**config.mk**
```make
export PLATFORM = asap7
export DESIGN_NAME = spi_master_seq_flat
export DESIGN_NICKNAME = d
export VERILOG_FILES = /design/src/rtl/spi_seq_pkg.sv /design/src/rtl/spi_master_seq_if.sv /design/src/rtl/spi_byte_fifo.sv /design/src/rtl/spi_master_seq.sv /design/src/flat_wrapper.sv
export SDC_FILE = /design/constraint.sdc
export NUM_CORES = 1
export LEC_CHECK = 0
export ABC_AREA = 1
export BUFFER_PORTS_ARGS = -buffer_cell BUFx4_ASAP7_75t_R
export CAP_MARGIN = 20
export CORE_MARGIN = 2.5
export CORE_UTILIZATION = 40
export CORNER = BC
export CTS_CLUSTER_DIAMETER = 40
export DETAILED_ROUTE_END_ITERATION = 8
export GPL_TIMING_DRIVEN = 0
export HOLD_SLACK_MARGIN = 5.0
export PLACE_DENSITY_LB_ADDON = 0.08
export SKIP_LAST_GASP = 1
export SLEW_MARGIN = 20
export SYNTH_ARGS = -nofsm -noshare
export SYNTH_HDL_FRONTEND = slang
export SYNTH_SLANG_ARGS = --single-unit
```
**constraint.sdc**
```tcl
# times in ps, capacitances in fF
create_clock -name clk -period 605 [get_ports clk]
set_clock_uncertainty 10 [all_clocks]
set_input_delay 181.5 -clock clk [delete_from_list [all_inputs] [get_ports clk]]
set_output_delay 181.5 -clock clk [all_outputs]
set_load 1 [all_outputs]
```
**src/rtl/spi_seq_pkg.sv**
```systemverilog
// Shared types and defaults for the SPI byte sequencer.
// Latency: n/a (declarations only).
// Backpressure: n/a.
package spi_seq_pkg;

  typedef enum logic [1:0] {
    IDLE = 2'd0,
    XFER = 2'd1,
    GAP  = 2'd2
  } state_t;

  localparam int SPI_BYTE_W         = 8;
  localparam int DEF_FIFO_DEPTH     = 16;
  localparam int DEF_GAP_CYCLES     = 2;
  localparam int DEF_TIMEOUT_CYCLES = 4096;

endpackage

```
**src/rtl/spi_master_seq_if.sv**
```systemverilog
// Host streams, master-side handshake and status of the SPI byte sequencer.
// Latency: n/a (wiring only).
// Backpressure: tx_valid/tx_ready and rx_valid/rx_ready are plain valid/ready.
// Modports: slave = the sequencer itself, master = the environment that
// drives host bytes and models spi_module_master.
interface spi_master_seq_if import spi_seq_pkg::*; #(
  parameter int FIFO_DEPTH = DEF_FIFO_DEPTH
) ();
  localparam int LVL_W = $clog2(FIFO_DEPTH + 1);

  logic [SPI_BYTE_W-1:0] tx_data;
  logic                  tx_valid;
  logic                  tx_ready;
  logic [SPI_BYTE_W-1:0] rx_data;
  logic                  rx_valid;
  logic                  rx_ready;
  logic                  m_spi_en;
  logic [SPI_BYTE_W-1:0] m_mosi_data;
  logic [SPI_BYTE_W-1:0] m_miso_data;
  logic                  m_payload_done;
  logic                  busy;
  logic                  timeout_err;
  logic                  err_clr;
  logic [LVL_W-1:0]      tx_level;
  logic [LVL_W-1:0]      rx_level;

  modport slave (
    input  tx_data, tx_valid, rx_ready, m_miso_data, m_payload_done, err_clr,
    output tx_ready, rx_data, rx_valid, m_spi_en, m_mosi_data, busy,
           timeout_err, tx_level, rx_level
  );

  modport master (
    output tx_data, tx_valid, rx_ready, m_miso_data, m_payload_done, err_clr,
    input  tx_ready, rx_data, rx_valid, m_spi_en, m_mosi_data, busy,
           timeout_err, tx_level, rx_level
  );
endinterface

```
**src/rtl/spi_byte_fifo.sv**
```systemverilog
// Synchronous first-word-fall-through FIFO with occupancy output.
// Latency: a word pushed on edge N is visible at out_dat after edge N.
// Backpressure: in_rdy drops when full unless a pop happens in the same cycle.
// Ports: clk/rst_n, in_dat/in_vld/in_rdy push side, out_dat/out_vld/out_rdy
// pop side, level = current occupancy (0..DEPTH).
module spi_byte_fifo import spi_seq_pkg::*; #(
  parameter int DEPTH = DEF_FIFO_DEPTH,
  parameter int W     = SPI_BYTE_W,
  localparam int AW    = (DEPTH > 1) ? $clog2(DEPTH) : 1,
  localparam int LVL_W = $clog2(DEPTH + 1)
) (
  input  logic             clk,
  input  logic             rst_n,
  input  logic [W-1:0]     in_dat,
  input  logic             in_vld,
  output logic             in_rdy,
  output logic [W-1:0]     out_dat,
  output logic             out_vld,
  input  logic             out_rdy,
  output logic [LVL_W-1:0] level
);
  logic [W-1:0]  mem [DEPTH];
  logic [AW-1:0] wr_ptr;
  logic [AW-1:0] rd_ptr;
  logic          full;
  logic          push;
  logic          pop;

  assign full    = (level == LVL_W'(DEPTH));
  assign out_vld = (level != '0);
  assign pop     = out_vld && out_rdy;
  // A pop frees the slot on the same edge, so a full FIFO still takes a push.
  assign in_rdy  = !full || pop;
  assign push    = in_vld && in_rdy;
  // Storage is not reset; mask the head so an empty FIFO reads as zero.
  assign out_dat = out_vld ? mem[rd_ptr] : '0;

  // DEPTH is a power of two, so the pointers wrap naturally.
  always_ff @(posedge clk or negedge rst_n) begin
    if (!rst_n) begin
      wr_ptr <= '0;
      rd_ptr <= '0;
      level  <= '0;
    end else begin
      if (push) wr_ptr <= wr_ptr + AW'(1);
      if (pop)  rd_ptr <= rd_ptr + AW'(1);
      case ({push, pop})
        2'b10:   level <= level + LVL_W'(1);
        2'b01:   level <= level - LVL_W'(1);
        default: level <= level;
      endcase
    end
  end

  always_ff @(posedge clk) begin
    if (push) mem[wr_ptr] <= in_dat;
  end
endmodule

```
**src/rtl/spi_master_seq.sv**
```systemverilog
// Byte sequencer feeding spi_module_master from a TX FIFO and collecting replies in an RX FIFO.
// Latency: byte accepted on edge N into an idle, empty block raises m_spi_en after edge N+1.
// Backpressure: tx_ready = TX FIFO room; a full RX FIFO stalls new bytes in IDLE, nothing is dropped.
// Ports: clk, rst_n (async, active-low), bus (slave modport): host TX/RX
// streams, master handshake (m_spi_en, m_mosi_data, m_miso_data,
// m_payload_done), status (busy, timeout_err/err_clr, tx_level, rx_level).
module spi_master_seq import spi_seq_pkg::*; #(
  parameter int FIFO_DEPTH     = DEF_FIFO_DEPTH,
  parameter int GAP_CYCLES     = DEF_GAP_CYCLES,
  parameter int TIMEOUT_CYCLES = DEF_TIMEOUT_CYCLES,
  localparam int LVL_W         = $clog2(FIFO_DEPTH + 1)
) (
  input logic             clk,
  input logic             rst_n,
  spi_master_seq_if.slave bus
);
  localparam int GW   = $clog2(GAP_CYCLES + 1);
  localparam int WD_W = (TIMEOUT_CYCLES > 1) ? $clog2(TIMEOUT_CYCLES) : 1;

  state_t                state, state_nxt;
  logic                  en_q, en_nxt;
  logic [SPI_BYTE_W-1:0] mosi_q, mosi_nxt;
  logic [WD_W-1:0]       wd_cnt, wd_nxt;
  logic [GW-1:0]         gap_cnt, gap_nxt;
  logic                  err_q, err_nxt;
  logic                  start;
  logic                  can_start;
  logic                  to_evt;
  logic                  tx_pop;
  logic                  rx_push;
  logic                  tx_head_vld;
  logic [SPI_BYTE_W-1:0] tx_head;
  logic                  rx_in_rdy;

  spi_byte_fifo #(.DEPTH(FIFO_DEPTH), .W(SPI_BYTE_W)) u_tx_fifo (
    .clk     (clk),
    .rst_n   (rst_n),
    .in_dat  (bus.tx_data),
    .in_vld  (bus.tx_valid),
    .in_rdy  (bus.tx_ready),
    .out_dat (tx_head),
    .out_vld (tx_head_vld),
    .out_rdy (tx_pop),
    .level   (bus.tx_level)
  );

  // RX room is reserved before a byte starts, so rx_in_rdy is always 1 on a push.
  spi_byte_fifo #(.DEPTH(FIFO_DEPTH), .W(SPI_BYTE_W)) u_rx_fifo (
    .clk     (clk),
    .rst_n   (rst_n),
    .in_dat  (bus.m_miso_data),
    .in_vld  (rx_push),
    .in_rdy  (rx_in_rdy),
    .out_dat (bus.rx_data),
    .out_vld (bus.rx_valid),
    .out_rdy (bus.rx_ready),
    .level   (bus.rx_level)
  );

  assign can_start = tx_head_vld && (bus.rx_level != LVL_W'(FIFO_DEPTH));

  always_ff @(posedge clk or negedge rst_n) begin
    if (!rst_n) begin
      state   <= IDLE;
      en_q    <= 1'b0;
      mosi_q  <= '0;
      wd_cnt  <= '0;
      gap_cnt <= '0;
      err_q   <= 1'b0;
    end else begin
      state   <= state_nxt;
      en_q    <= en_nxt;
      mosi_q  <= mosi_nxt;
      wd_cnt  <= wd_nxt;
      gap_cnt <= gap_nxt;
      err_q   <= err_nxt;
    end
  end

  always_comb begin
    state_nxt = state;
    en_nxt    = en_q;
    mosi_nxt  = mosi_q;
    wd_nxt    = wd_cnt;
    gap_nxt   = gap_cnt;
    start     = 1'b0;
    to_evt    = 1'b0;
    tx_pop    = 1'b0;
    rx_push   = 1'b0;

    case (state)
      IDLE: start = can_start;
      XFER: begin
        if (bus.m_payload_done) begin
          rx_push   = 1'b1;
          en_nxt    = 1'b0;
          gap_nxt   = GW'(GAP_CYCLES);
          state_nxt = GAP;
        end else if ((TIMEOUT_CYCLES != 0) && (wd_cnt == WD_W'(TIMEOUT_CYCLES - 1))) begin
          // This edge completes the last allowed XFER cycle: abort, drop the byte.
          to_evt    = 1'b1;
          en_nxt    = 1'b0;
          gap_nxt   = GW'(GAP_CYCLES);
          state_nxt = GAP;
        end else begin
          wd_nxt = wd_cnt + WD_W'(1);
        end
      end
      GAP: begin
        // The counter's final step doubles as the IDLE start check, so the
        // next byte can go out without an extra idle cycle and m_spi_en is
        // low for exactly GAP_CYCLES cycles.
        if (gap_cnt == GW'(1)) begin
          gap_nxt   = '0;
          state_nxt = IDLE;
          start     = can_start;
        end else begin
          gap_nxt = gap_cnt - GW'(1);
        end
      end
      default: state_nxt = IDLE;
    endcase

    if (start) begin
      tx_pop    = 1'b1;
      mosi_nxt  = tx_head;
      en_nxt    = 1'b1;
      wd_nxt    = '0;
      state_nxt = XFER;
    end
  end

  // A timeout on the same edge as err_clr leaves the flag set.
  assign err_nxt = to_evt ? 1'b1 : (bus.err_clr ? 1'b0 : err_q);

  assign bus.m_spi_en    = en_q;
  assign bus.m_mosi_data = mosi_q;
  assign bus.timeout_err = err_q;
  assign bus.busy        = (state != IDLE) || (bus.tx_level != '0);
endmodule

```
**src/flat_wrapper.sv**
```systemverilog
// flat-port wrapper written by rule: the top's interface ports become plain ports
module spi_master_seq_flat import spi_seq_pkg::*;
#(
  parameter int FIFO_DEPTH     = DEF_FIFO_DEPTH,
  parameter int GAP_CYCLES     = DEF_GAP_CYCLES,
  parameter int TIMEOUT_CYCLES = DEF_TIMEOUT_CYCLES,
  localparam int LVL_W         = $clog2(FIFO_DEPTH + 1)
)
  (clk, rst_n, bus_tx_data, bus_tx_valid, bus_rx_ready, bus_m_miso_data, bus_m_payload_done, bus_err_clr, bus_tx_ready, bus_rx_data, bus_rx_valid, bus_m_spi_en, bus_m_mosi_data, bus_busy, bus_timeout_err, bus_tx_level, bus_rx_level);
  spi_master_seq_if #(.FIFO_DEPTH(FIFO_DEPTH)) bus_i ();
  input logic clk;
  input logic rst_n;
  input wire logic [$bits(bus_i.tx_data)-1:0] bus_tx_data;
  input wire logic [$bits(bus_i.tx_valid)-1:0] bus_tx_valid;
  input wire logic [$bits(bus_i.rx_ready)-1:0] bus_rx_ready;
  input wire logic [$bits(bus_i.m_miso_data)-1:0] bus_m_miso_data;
  input wire logic [$bits(bus_i.m_payload_done)-1:0] bus_m_payload_done;
  input wire logic [$bits(bus_i.err_clr)-1:0] bus_err_clr;
  output wire logic [$bits(bus_i.tx_ready)-1:0] bus_tx_ready;
  output wire logic [$bits(bus_i.rx_data)-1:0] bus_rx_data;
  output wire logic [$bits(bus_i.rx_valid)-1:0] bus_rx_valid;
  output wire logic [$bits(bus_i.m_spi_en)-1:0] bus_m_spi_en;
  output wire logic [$bits(bus_i.m_mosi_data)-1:0] bus_m_mosi_data;
  output wire logic [$bits(bus_i.busy)-1:0] bus_busy;
  output wire logic [$bits(bus_i.timeout_err)-1:0] bus_timeout_err;
  output wire logic [$bits(bus_i.tx_level)-1:0] bus_tx_level;
  output wire logic [$bits(bus_i.rx_level)-1:0] bus_rx_level;
  assign bus_i.tx_data = bus_tx_data;
  assign bus_i.tx_valid = bus_tx_valid;
  assign bus_i.rx_ready = bus_rx_ready;
  assign bus_i.m_miso_data = bus_m_miso_data;
  assign bus_i.m_payload_done = bus_m_payload_done;
  assign bus_i.err_clr = bus_err_clr;
  assign bus_tx_ready = bus_i.tx_ready;
  assign bus_rx_data = bus_i.rx_data;
  assign bus_rx_valid = bus_i.rx_valid;
  assign bus_m_spi_en = bus_i.m_spi_en;
  assign bus_m_mosi_data = bus_i.m_mosi_data;
  assign bus_busy = bus_i.busy;
  assign bus_timeout_err = bus_i.timeout_err;
  assign bus_tx_level = bus_i.tx_level;
  assign bus_rx_level = bus_i.rx_level;
  spi_master_seq #(.FIFO_DEPTH(FIFO_DEPTH), .GAP_CYCLES(GAP_CYCLES), .TIMEOUT_CYCLES(TIMEOUT_CYCLES)) u_core (.clk(clk), .rst_n(rst_n), .bus(bus_i));
endmodule
```
==> results of run 1 <==
## sequential cells by signal, summed over array words and instances, names as in the netlist
name and cells:
u_core.bus.m_mosi_data 8, u_core.bus.m_spi_en 1, u_core.bus.timeout_err 1, u_core.gap_cnt 2, u_core.state 2, u_core.u_rx_fifo.level 5, u_core.u_rx_fifo.mem 128, u_core.u_rx_fifo.rd_ptr 4
u_core.u_rx_fifo.wr_ptr 4, u_core.u_tx_fifo.level 5, u_core.u_tx_fifo.mem 128, u_core.u_tx_fifo.rd_ptr 4, u_core.u_tx_fifo.wr_ptr 4, u_core.wd_cnt 12
## path summary, 6_finish.rpt
path / from / slack, ps / end / depth (start not counted)
setup reg to reg: u_core.state[0]$_DFFE_PN0P_ / 273 / u_core.u_rx_fifo.level[3]$_DFFE_PN0P_ / 12
hold / removal: u_core.u_rx_fifo.mem[5][3]$_DFFE_PP_ / 26 / u_core.u_rx_fifo.mem[5][3]$_DFFE_PP_ / 1
max in group asynchronous: rst_n / 425 / u_core.bus.m_mosi_data[3]$_DFFE_PN0P_ / 1
setup / recovery: u_core.u_rx_fifo.rd_ptr[1]$_DFFE_PN0P_ / 105 / bus_rx_data[2] / 9
hold reg to reg: u_core.u_rx_fifo.mem[5][3]$_DFFE_PP_ / 26 / u_core.u_rx_fifo.mem[5][3]$_DFFE_PP_ / 1
min in group asynchronous: rst_n / 117 / u_core.u_rx_fifo.level[2]$_DFFE_PN0P_ / 1
## synth_stat cells (4+ instances only)
cell type | instances | share of area (%)
AND2x2 | 6 | 0.22
AND3x1 | 6 | 0.22
AO21x1 | 233 | 8.6
AO221x1 | 5 | 0.31
AOI21x1 | 256 | 13
AOI221x1 | 5 | 0.43
BUFx2 | 129 | 4.0
BUFx4f | 13 | 0.64
DFFASRHQNx1 | 52 | 8.3
DFFHQNx1 | 256 | 31
FAx1 | 4 | 0.34
INVx1 | 176 | 3.2
NAND2x1 | 105 | 3.9
NAND2x2 | 19 | 1.2
NAND3x1 | 6 | 0.41
NOR2x1 | 428 | 16
NOR3x1 | 7 | 0.47
NOR3x2 | 4 | 0.49
OA21x2 | 63 | 2.7
OAI21x1 | 41 | 2.0
OR4x1 | 19 | 0.82
XOR2x2 | 18 | 1.2
## power breakdown
part           switching (mW)  internal, mW
Combinational            1.31         0.981
Sequential              0.223          1.37
Clock                   0.286         0.314
## per-stage QoR
stage | hold WS [ps] | cells
floorplan | 25.1 | 1917
global placement | 25.9 | 2131
detailed placement | 26.2 | 2131
CTS | 26.4 | 2163
global route | 27.2 | 2163
finish | 25.9 | 2163
## cell families (layout without fill, tap and decap cells)
group / after synthesis / after routing / share of synthesized area, %
AOI/OAI and AO/OA: 606 / 606 / 26.8
adders and majority gates: 4 / 4 / 0.344
and+or+nand+nor: 603 / 603 / 23.6
buffers and inverters: 324 / 392 / 8.11
other: 1 / 52 / 0.0184
xor gates and xnor gates: 20 / 20 / 1.35
DFF: 308 / 308 / 39.8
## worst max-delay path: stages, from the launching register on
cell	delay (ps)
DFFASRHQNx1	44
INVx1	13
BUFx2	25
BUFx2	32
BUFx3	32
OAI21x1	14
AO21x1	17
AO21x1	19
AOI21x1	13
BUFx4	22
## cell usage in the layout (no fill, tap or decap), types with 2 or more instances in the layout
cell         count
OR4x1           19
XNOR2x2          2
BUFx12           3
OA21x2          63
XOR2x2          18
AOI21x1        256
NAND2x2         19
NOR3x2           4
NAND3x1          6
AND2x2           6
BUFx4f          15
DFFASRHQNx1     52
DFFHQNx1       256
OAI21x1         41
BUFx4           38
INVx2            2
BUFx6f           2
AND3x1           6
BUFx8            3
AO221x1          5
TIEHIx1         52
NOR2x1         428
INVx1          176
INVx3            3
NOR3x1           7
NOR2x2           2
AOI221x1         5
NAND2x1        105
BUFx16f         16
FAx1             4
BUFx2          131
AO21x1         233
## per-layer routing
metal,global-route usage (%),share of wire [%],vias up
M7,0,0,-
M6,0,0.018,0
M5,1.20,2.3,2
M4,1.06,4.6,81
M3,16.6,52,487
M2,17.9,41,8742
M1,-,-,6127
## final cells by class
type	instances	area [sq um]	share of cell area (%)
multi-input cells	1233	124	48.4
flip-flops and latches	308	94.4	36.9
plain buffers	147	11.5	4.50
inverters	177	7.76	3.03
clock buffers	26	6.74	2.63
well taps	178	5.19	2.03
repair buffers	36	3.67	1.44
tie cells	52	2.27	0.890
clock inverters	6	0.467	0.182
==> results.py, run 1 <==
metrics = {
    "pwr": {
        "peakVddDrop_mv": 4.41,
        "power_mw": 4.49,
        "power_density_mw_per_mm2": 17500,
        "power_leakage_nw": 139,
    },
    "placement": {
        "dp_hpwl_um": 4160,
        "post_dp_cell_area_sq_um": 248,
        "post-place-ws_ps": 150,
        "portBuffers": 36,
        "place_congestion": 0.552,
    },
    "drt": {
        "post_drt_wl_per_cell_um": 2.57,
        "drc": 0,
        "wl_m2_um": 2310,
        "num_vias": 15439,
        "wl_m4_um": 256,
        "vias_per_cell": 7.14,
        "drt_iter0_markers": 214,
        "ant_nets": 0,
        "m3RoutedLength_um": 2870,
        "routed_wl_um": 5570,
        "firstDrtPassIters": 4,
    },
    "clock_network": {
        "cts_resized": 0,
        "clock-sinks": 308,
        "cts_buffers": 18,
        "cts_hold_buf": 0,
        "htree_levels": 1,
        "cts_tree": "built",
        "clkSlewWorstSetupHoldPaths_ps": 15,
        "cts-root-buf": "BUFx8",
        "insertion_delay_ps": 69,
        "cts_setup_buffers": 0,
        "clk_path_buf_depth": 3,
    },
    "worst_setup_path": {
        "crit_fanout": 10,
        "crit_type": "reg2out",
        "cp.arrival_ps": 309,
        "required_ps": 414,
        "crit_path_end_kind": "output pin",
        "start_kind": "register",
    },
    "sta": {
        "setup_viol": 0,
        "finalHoldViolCount": 0,
        "slew_headroom_pct": 57.2,
        "fmax_ghz": 2.00,
        "fin_crit_ps": 500,
        "rsz0062_at_grt": "false",
        "setup_slack_ps": 105,
        "worst-slew-pin-transition_ps": 137,
        "setup_tns_ps": 0,
        "drv_slew": 0,
        "finalCritPeriodShare_pct": 82.7,
    },
    "grt": {
        "grtUsageTotal_pct": 7.66,
        "grt_overflow_total": 0,
        "grt_pass1_wl_um": 8320,
        "grt_max_degree": 53,
        "first_global_vias": 14047,
    },
    "floorplanning": {
        "start_util_pct": 40.7,
        "core_area_sq_um": 584,
        "die_area_sq_um": 862,
        "die_y_um": 29.4,
        "dieWidth_um": 29.4,
        "ios": 53,
        "std_cell_rows": 89,
    },
    "cells_and_area": {
        "layout.nets": 1999,
        "syn_to_final_growth_pct": 7.71,
        "diodes": 0,
        "final_area_sq_um": 256,
        "drive_above_1_share_pct": 16.6,
        "n_fill_cell": 3041,
        "final_util_pct": 43.8,
    },
    "synthesis": {
        "synth_flop_cell": "DFFHQNx1",
        "syn_area_per_cell_sq_um": 0.127,
        "seq_area_frac_synth_pct": 39.8,
        "ys_ff_latch": 308,
        "syn_inst": 1866,
        "yosysWarnings": 1,
        "synthArstFlopShare_pct": 16.9,
        "synth.distinct_cells": 33,
        "netlist_area_sq_um": 237,
    },
    "min_path": {
        "hp-class": "reg2reg",
    },
    "run_status": {
        "outcome": "complete, no violations",
    },
    "flow_run": {
        "maxCapViolations": 0,
    },
}
Note: power is estimated with default switching activity, not from simulation.
==> run 2: changes to the inputs <==
==> constraint.sdc (replaced) <==
# times in ps, capacitances in fF
create_clock -name clk -period 441 [get_ports clk]
set_clock_uncertainty 10 [all_clocks]
set_input_delay 132.3 -clock clk [delete_from_list [all_inputs] [get_ports clk]]
set_output_delay 132.3 -clock clk [all_outputs]
set_load 1 [all_outputs]
==> results.py, run 2 (synthesized netlist as in run 1, its figures left out) <==
metrics = {
    "placement": {
        "place_congestion": 0.552,
        "dp_hpwl_um": 4160,
        "post_dp_cell_area_sq_um": 248,
        "portBuffers": 36,
    },
    "pwr": {
        "netSwitchingFraction_pct": 40.6,
        "power_density_mw_per_mm2": 24100,
        "peakVddDrop_mv": 6.05,
        "power_leakage_nw": 139,
        "p_switching_mw": 2.50,
        "p_int_mw": 3.66,
        "pwr-share-comb_pct": 51.1,
        "power_mw": 6.16,
        "clkPwrFrac_pct": 13.4,
        "seq_power_share_pct": 35.5,
    },
    "cells_and_area": {
        "diodes": 0,
        "n_fill_cell": 3039,
        "final_area_sq_um": 256,
        "layout.nets": 1999,
        "drive_above_1_share_pct": 16.7,
        "syn_to_final_growth_pct": 7.78,
        "final_cell_mix": "NOR2x1, AOI21x1, DFFHQNx1, AO21x1, INVx1",
        "final_common_cell": "NOR2x1",
        "largestRegisters": "u_core.u_rx_fifo.mem (128), u_core.u_tx_fifo.mem (128), u_core.wd_cnt (12)",
    },
    "floorplanning": {
        "dieWidth_um": 29.4,
        "core_area_sq_um": 584,
        "std_cell_rows": 89,
        "start_util_pct": 40.7,
        "die_area_sq_um": 862,
        "ios": 53,
        "die_y_um": 29.4,
    },
    "drt": {
        "routed_wl_um": 5570,
        "wl_m4_um": 257,
        "drt_iter0_markers": 207,
        "m3RoutedLength_um": 2870,
        "wl_m2_um": 2310,
        "drc": 0,
        "post_drt_wl_per_cell_um": 2.57,
        "ant_nets": 0,
        "vias_per_cell": 7.16,
        "num_vias": 15491,
        "firstDrtPassIters": 4,
    },
    "grt": {
        "first_global_vias": 14046,
        "grt_pass1_wl_um": 8320,
        "grt_max_degree": 53,
        "grtUsageTotal_pct": 7.66,
        "grt_overflow_total": 0,
    },
    "sta": {
        "drv_slew": 0,
        "finalCritPeriodShare_pct": 97.3,
        "worst-slew-pin-transition_ps": 138,
        "finalHoldViolCount": 0,
        "slew_headroom_pct": 56.8,
        "rsz0062_at_grt": "false",
        "fin_crit_ps": 429,
        "fmax_ghz": 2.33,
        "setup_viol": 0,
    },
    "run_status": {
        "outcome": "complete, no violations",
    },
    "worst_setup_path": {
        "cp.arrival_ps": 287,
        "crit_type": "reg2out",
        "required_ps": 299,
        "crit_path_end_kind": "output pin",
        "start_kind": "register",
        "crit_fanout": 10,
    },
    "flow_run": {
        "maxCapViolations": 0,
    },
    "clock_network": {
        "clk_path_buf_depth": 3,
        "cts_hold_buf": 0,
        "htree_levels": 1,
        "cts_buffers": 18,
        "cts-root-buf": "BUFx8",
        "cts_setup_buffers": 0,
        "clock-sinks": 308,
        "clkSlewWorstSetupHoldPaths_ps": 14,
        "cts_resized": 3,
        "cts_tree": "built",
        "insertion_delay_ps": 69,
    },
    "min_path": {
        "hp-class": "reg2reg",
    },
}
## run 2: cell count changes in the layout (fill, tap and decap cells not counted)
cell / change
BUFx2: -4
INVx2: +1
BUFx3: +2
BUFx4f: +1
BUFx6f: +1
INVx1: -1
## run 2: critical path, stage by stage (launching register included)
cell	delay [ps]
DFFASRHQNx1	39
BUFx2	20
INVx2	19
BUFx2	36
NOR2x1	14
OAI21x1	12
AO21x1	16
AO21x1	18
AOI21x1	13
BUFx4	23
## run 2: worst paths after layout
check                                                        from                               endpoint  slack [ps]  depth (start not counted)
hold / removal               u_core.u_rx_fifo.mem[5][3]$_DFFE_PP_   u_core.u_rx_fifo.mem[5][3]$_DFFE_PP_          26                          1
min in group asynchronous                                   rst_n  u_core.u_rx_fifo.level[2]$_DFFE_PN0P_          67                          1
setup / recovery           u_core.u_rx_fifo.rd_ptr[0]$_DFFE_PN0P_                         bus_rx_data[5]          12                          9
setup reg to reg                      u_core.state[0]$_DFFE_PN0P_  u_core.u_rx_fifo.level[3]$_DFFE_PN0P_         109                         12
max in group asynchronous                                   rst_n  u_core.bus.m_mosi_data[3]$_DFFE_PN0P_         310                          1
hold reg to reg              u_core.u_rx_fifo.mem[5][3]$_DFFE_PP_   u_core.u_rx_fifo.mem[5][3]$_DFFE_PP_          26                          1
## run 2: power groups by stage
stage	logic [mW]	registers, mW	clock network (mW)
after floorplan	2.63	2.19	0
after global placement	3.14	2.22	0
after detailed placement	3.16	2.22	0
after CTS	3.17	2.19	0.837
after global routing	3.30	2.21	0.866
final	3.15	2.19	0.825
## run 2: final cells by class
| class | count | area [sq um] | share of cell area (%) |
|---|---|---|---|
| Timing Repair Buffer | 36 | 3.67 | 1.44 |
| Multi-Input combinational cell | 1233 | 124 | 48.4 |
| Tie cell | 52 | 2.27 | 0.889 |
| Tap cell | 178 | 5.19 | 2.03 |
| Buffer | 147 | 11.6 | 4.55 |
| Clock inverter | 6 | 0.467 | 0.182 |
| Clock buffer | 26 | 6.74 | 2.63 |
| Inverter | 177 | 7.77 | 3.04 |
| Sequential cell | 308 | 94.4 | 36.9 |
## run 2: stage by stage
stage | setup TNS [ps] | utilization [%] | worst slack, ps | hold slack (ps) | std cells
6_report | 0 | 43.8 | 12.0 | 25.9 | 2163
5_1_grt | 0 | 43.8 | 0.327 | 27.2 | 2163
4_1_cts | -0.370 | 43.8 | -0.370 | 26.4 | 2163
3_5_place_dp | 0 | 42.6 | 35.7 | 26.2 | 2131
3_3_place_gp | 0 | 42.6 | 37.7 | 25.9 | 2131
2_1_floorplan | 0 | - | 81.4 | 25.1 | 1917
## run 2: routing by layer
layer	global-route usage, %	vias to the layer above	part of all wire (%)
M2	17.9	8763	41
M6	0	0	0
M7	0	-	0
M5	1.20	0	2.4
M4	1.06	80	4.6
M3	16.6	521	52
M1	-	6127	-
==> run 3: changes to the inputs <==
==> constraint.sdc (replaced) <==
# times in ps, capacitances in fF
create_clock -name clk -period 350 [get_ports clk]
set_clock_uncertainty 10 [all_clocks]
set_input_delay 105 -clock clk [delete_from_list [all_inputs] [get_ports clk]]
set_output_delay 105 -clock clk [all_outputs]
set_load 1 [all_outputs]
==> results.py, run 3 (synthesized netlist as in run 1, its figures left out) <==
metrics = {
    "pwr": {
        "power_leakage_nw": 143,
        "seq_power_share_pct": 34.6,
        "p_switching_mw": 3.20,
        "clkPwrFrac_pct": 13.1,
        "p_int_mw": 4.74,
        "power_density_mw_per_mm2": 30600,
        "peakVddDrop_mv": 7.68,
        "netSwitchingFraction_pct": 40.2,
        "pwr-share-comb_pct": 52.3,
    },
    "sta": {
        "setup_viol": 8,
        "setup_tns_ps": -180,
        "finalCritPeriodShare_pct": 108,
        "slew_headroom_pct": 56.3,
        "finalHoldViolCount": 0,
        "rsz0062_at_grt": "true",
        "drv_slew": 0,
        "setup_slack_ps": -27.2,
        "fin_crit_ps": 377,
        "worst-slew-pin-transition_ps": 140,
        "fmax_ghz": 2.65,
    },
    "clock_network": {
        "cts-root-buf": "BUFx8",
        "clk_path_buf_depth": 3,
        "cts_hold_buf": 0,
        "insertion_delay_ps": 69,
        "clock-sinks": 308,
        "cts_buffers": 18,
        "clkSlewWorstSetupHoldPaths_ps": 15,
        "cts_tree": "built",
        "htree_levels": 1,
    },
    "worst_setup_path": {
        "crit_path_end_kind": "output pin",
        "crit_fanout": 10,
        "start_kind": "register",
        "reg2reg_slack_ps": 19,
        "cp.arrival_ps": 262,
        "max_stage_delay_ps": 43,
        "required_ps": 235,
        "rr_worst_depth": 12,
        "cp_slowest_cell": "DFFASRHQNx1",
        "crit_chain": "BUFx6f, INVx8, BUFx6f, NOR2x1, OAI21x1, AO21x1, AO21x1, AOI21x1, BUFx4f",
        "r2r-start": "u_core.state[0]$_DFFE_PN0P_",
        "crit_type": "reg2out",
        "r2r-end": "u_core.u_rx_fifo.level[3]$_DFFE_PN0P_",
    },
    "placement": {
        "portBuffers": 36,
        "place_congestion": 0.552,
        "dp.cells": 2131,
        "dp_hpwl_um": 4160,
    },
    "cells_and_area": {
        "diodes": 0,
        "final_cell_mix": "NOR2x1, AOI21x1, DFFHQNx1, AO21x1, INVx1",
        "layout.nets": 2013,
        "largestRegisters": "u_core.u_rx_fifo.mem (128), u_core.u_tx_fifo.mem (128), u_core.wd_cnt (12)",
        "n_fill_cell": 3042,
        "layout.cells.non_filler": 2177,
        "final_common_cell": "NOR2x1",
        "drive_above_1_share_pct": 17.4,
        "syn_to_final_growth_pct": 9.28,
    },
    "min_path": {
        "hp-class": "reg2reg",
        "hold_start": "u_core.u_rx_fifo.mem[5][3]$_DFFE_PP_",
        "holdPathStages": 1,
        "whs_endpoint": "u_core.u_rx_fifo.mem[5][3]$_DFFE_PP_",
    },
    "drt": {
        "num_vias": 15582,
        "drc": 0,
        "post_drt_wl_per_cell_um": 2.58,
        "drt_iter0_markers": 204,
        "ant_nets": 0,
        "firstDrtPassIters": 4,
        "routed_wl_um": 5620,
        "vias_per_cell": 7.16,
    },
    "grt": {
        "grtUsageTotal_pct": 7.69,
        "grt_overflow_total": 0,
        "grt_pass1_wl_um": 8360,
        "grt_max_degree": 53,
        "first_global_vias": 14143,
    },
    "floorplanning": {
        "core_area_sq_um": 584,
        "ios": 53,
        "die_y_um": 29.4,
        "die_area_sq_um": 862,
        "std_cell_rows": 89,
        "start_util_pct": 40.7,
        "dieWidth_um": 29.4,
    },
    "run_status": {
        "outcome": "finished, violations left",
        "violations": "negative setup slack",
    },
    "flow_run": {
        "maxCapViolations": 0,
    },
}
[run 3: cell types whose count changed in the layout (fill, tap and decap cells not counted), sizes merged]
cell / before / now
BUF: 209 / 223
[run 3: through the flow]
stage | utilization, % | area, sq um | power (mW) | setup slack [ps] | hold slack [ps]
global placement | 42.6 | 248 | 6.76 | -26.0 | 25.9
detailed placement | 42.6 | 248 | 6.78 | -28.0 | 26.2
floorplan | - | 240 | 6.08 | 17.7 | 25.1
global route | 44.4 | 259 | 8.21 | -34.6 | 27.2
CTS | 44.4 | 259 | 7.97 | -26.2 | 26.4
finish | 44.4 | 259 | 7.94 | -27.2 | 25.9
[run 3: per-layer routing]
layer / wire length, um / GRT usage [%]
M2: 2320 / 18.0
M3: 2900 / 16.7
M4: 253 / 1.05
M5: 135 / 1.21
M6: 0 / 0
M7: 0 / 0
[run 3: power by group through the flow]
stage	sequential (mW)	clock, mW	combinational [mW]
3_3_place_gp	2.80	0	3.96
4_1_cts	2.76	1.05	4.16
2_1_floorplan	2.77	0	3.32
6_report	2.75	1.04	4.15
3_5_place_dp	2.80	0	3.98
5_1_grt	2.78	1.09	4.34
[run 3: worst max-delay path by stage]
| stage | slack (ps) | cells after the start | end | from |
|---|---|---|---|---|
| 3_3_place_gp | -26 | 12 | u_core.u_rx_fifo.level[3]$_DFFE_PN0P_ | bus_m_payload_done |
| 4_1_cts | -26 | 9 | bus_rx_data[6] | u_core.u_rx_fifo.rd_ptr[1]$_DFFE_PN0P_ |
| 2_1_floorplan | 18 | 11 | u_core.u_rx_fifo.level[3]$_DFFE_PN0P_ | bus_m_payload_done |
| 5_1_grt | -35 | 9 | bus_rx_data[5] | u_core.u_rx_fifo.rd_ptr[1]$_DFFE_PN0P_ |
| 3_5_place_dp | -28 | 12 | u_core.u_rx_fifo.level[3]$_DFFE_PN0P_ | bus_m_payload_done |
| 6_report | -27 | 9 | bus_rx_data[5] | u_core.u_rx_fifo.rd_ptr[0]$_DFFE_PN0P_ |
[run 3: final cells by class]
type	count	area [sq um]	share of cell area [%]
multi-input cells	1233	124	47.7
flip-flops and latches	308	94.4	36.4
plain buffers	147	13.5	5.20
inverters	177	7.87	3.04
clock buffers	26	6.74	2.60
repair buffers	50	5.28	2.03
well taps	178	5.19	2.00
tie cells	52	2.27	0.877
clock inverters	6	0.467	0.180
[run 3: worst max-delay path, delay by kind of cell (launching register included)]
kind / cells / cell delay (ps)
DFF: 1 / 43
buffers and inverters: 4 / 68
AOI/OAI and AO/OA: 4 / 60
and+or+nand+nor: 1 / 11
[run 3: what timing repair did]
action                     CTS  global route
setup buffers                8             1
cloned                       3             2
setup endpoints to repair    9             9
resized for setup           71             3
pin swaps                   14            10
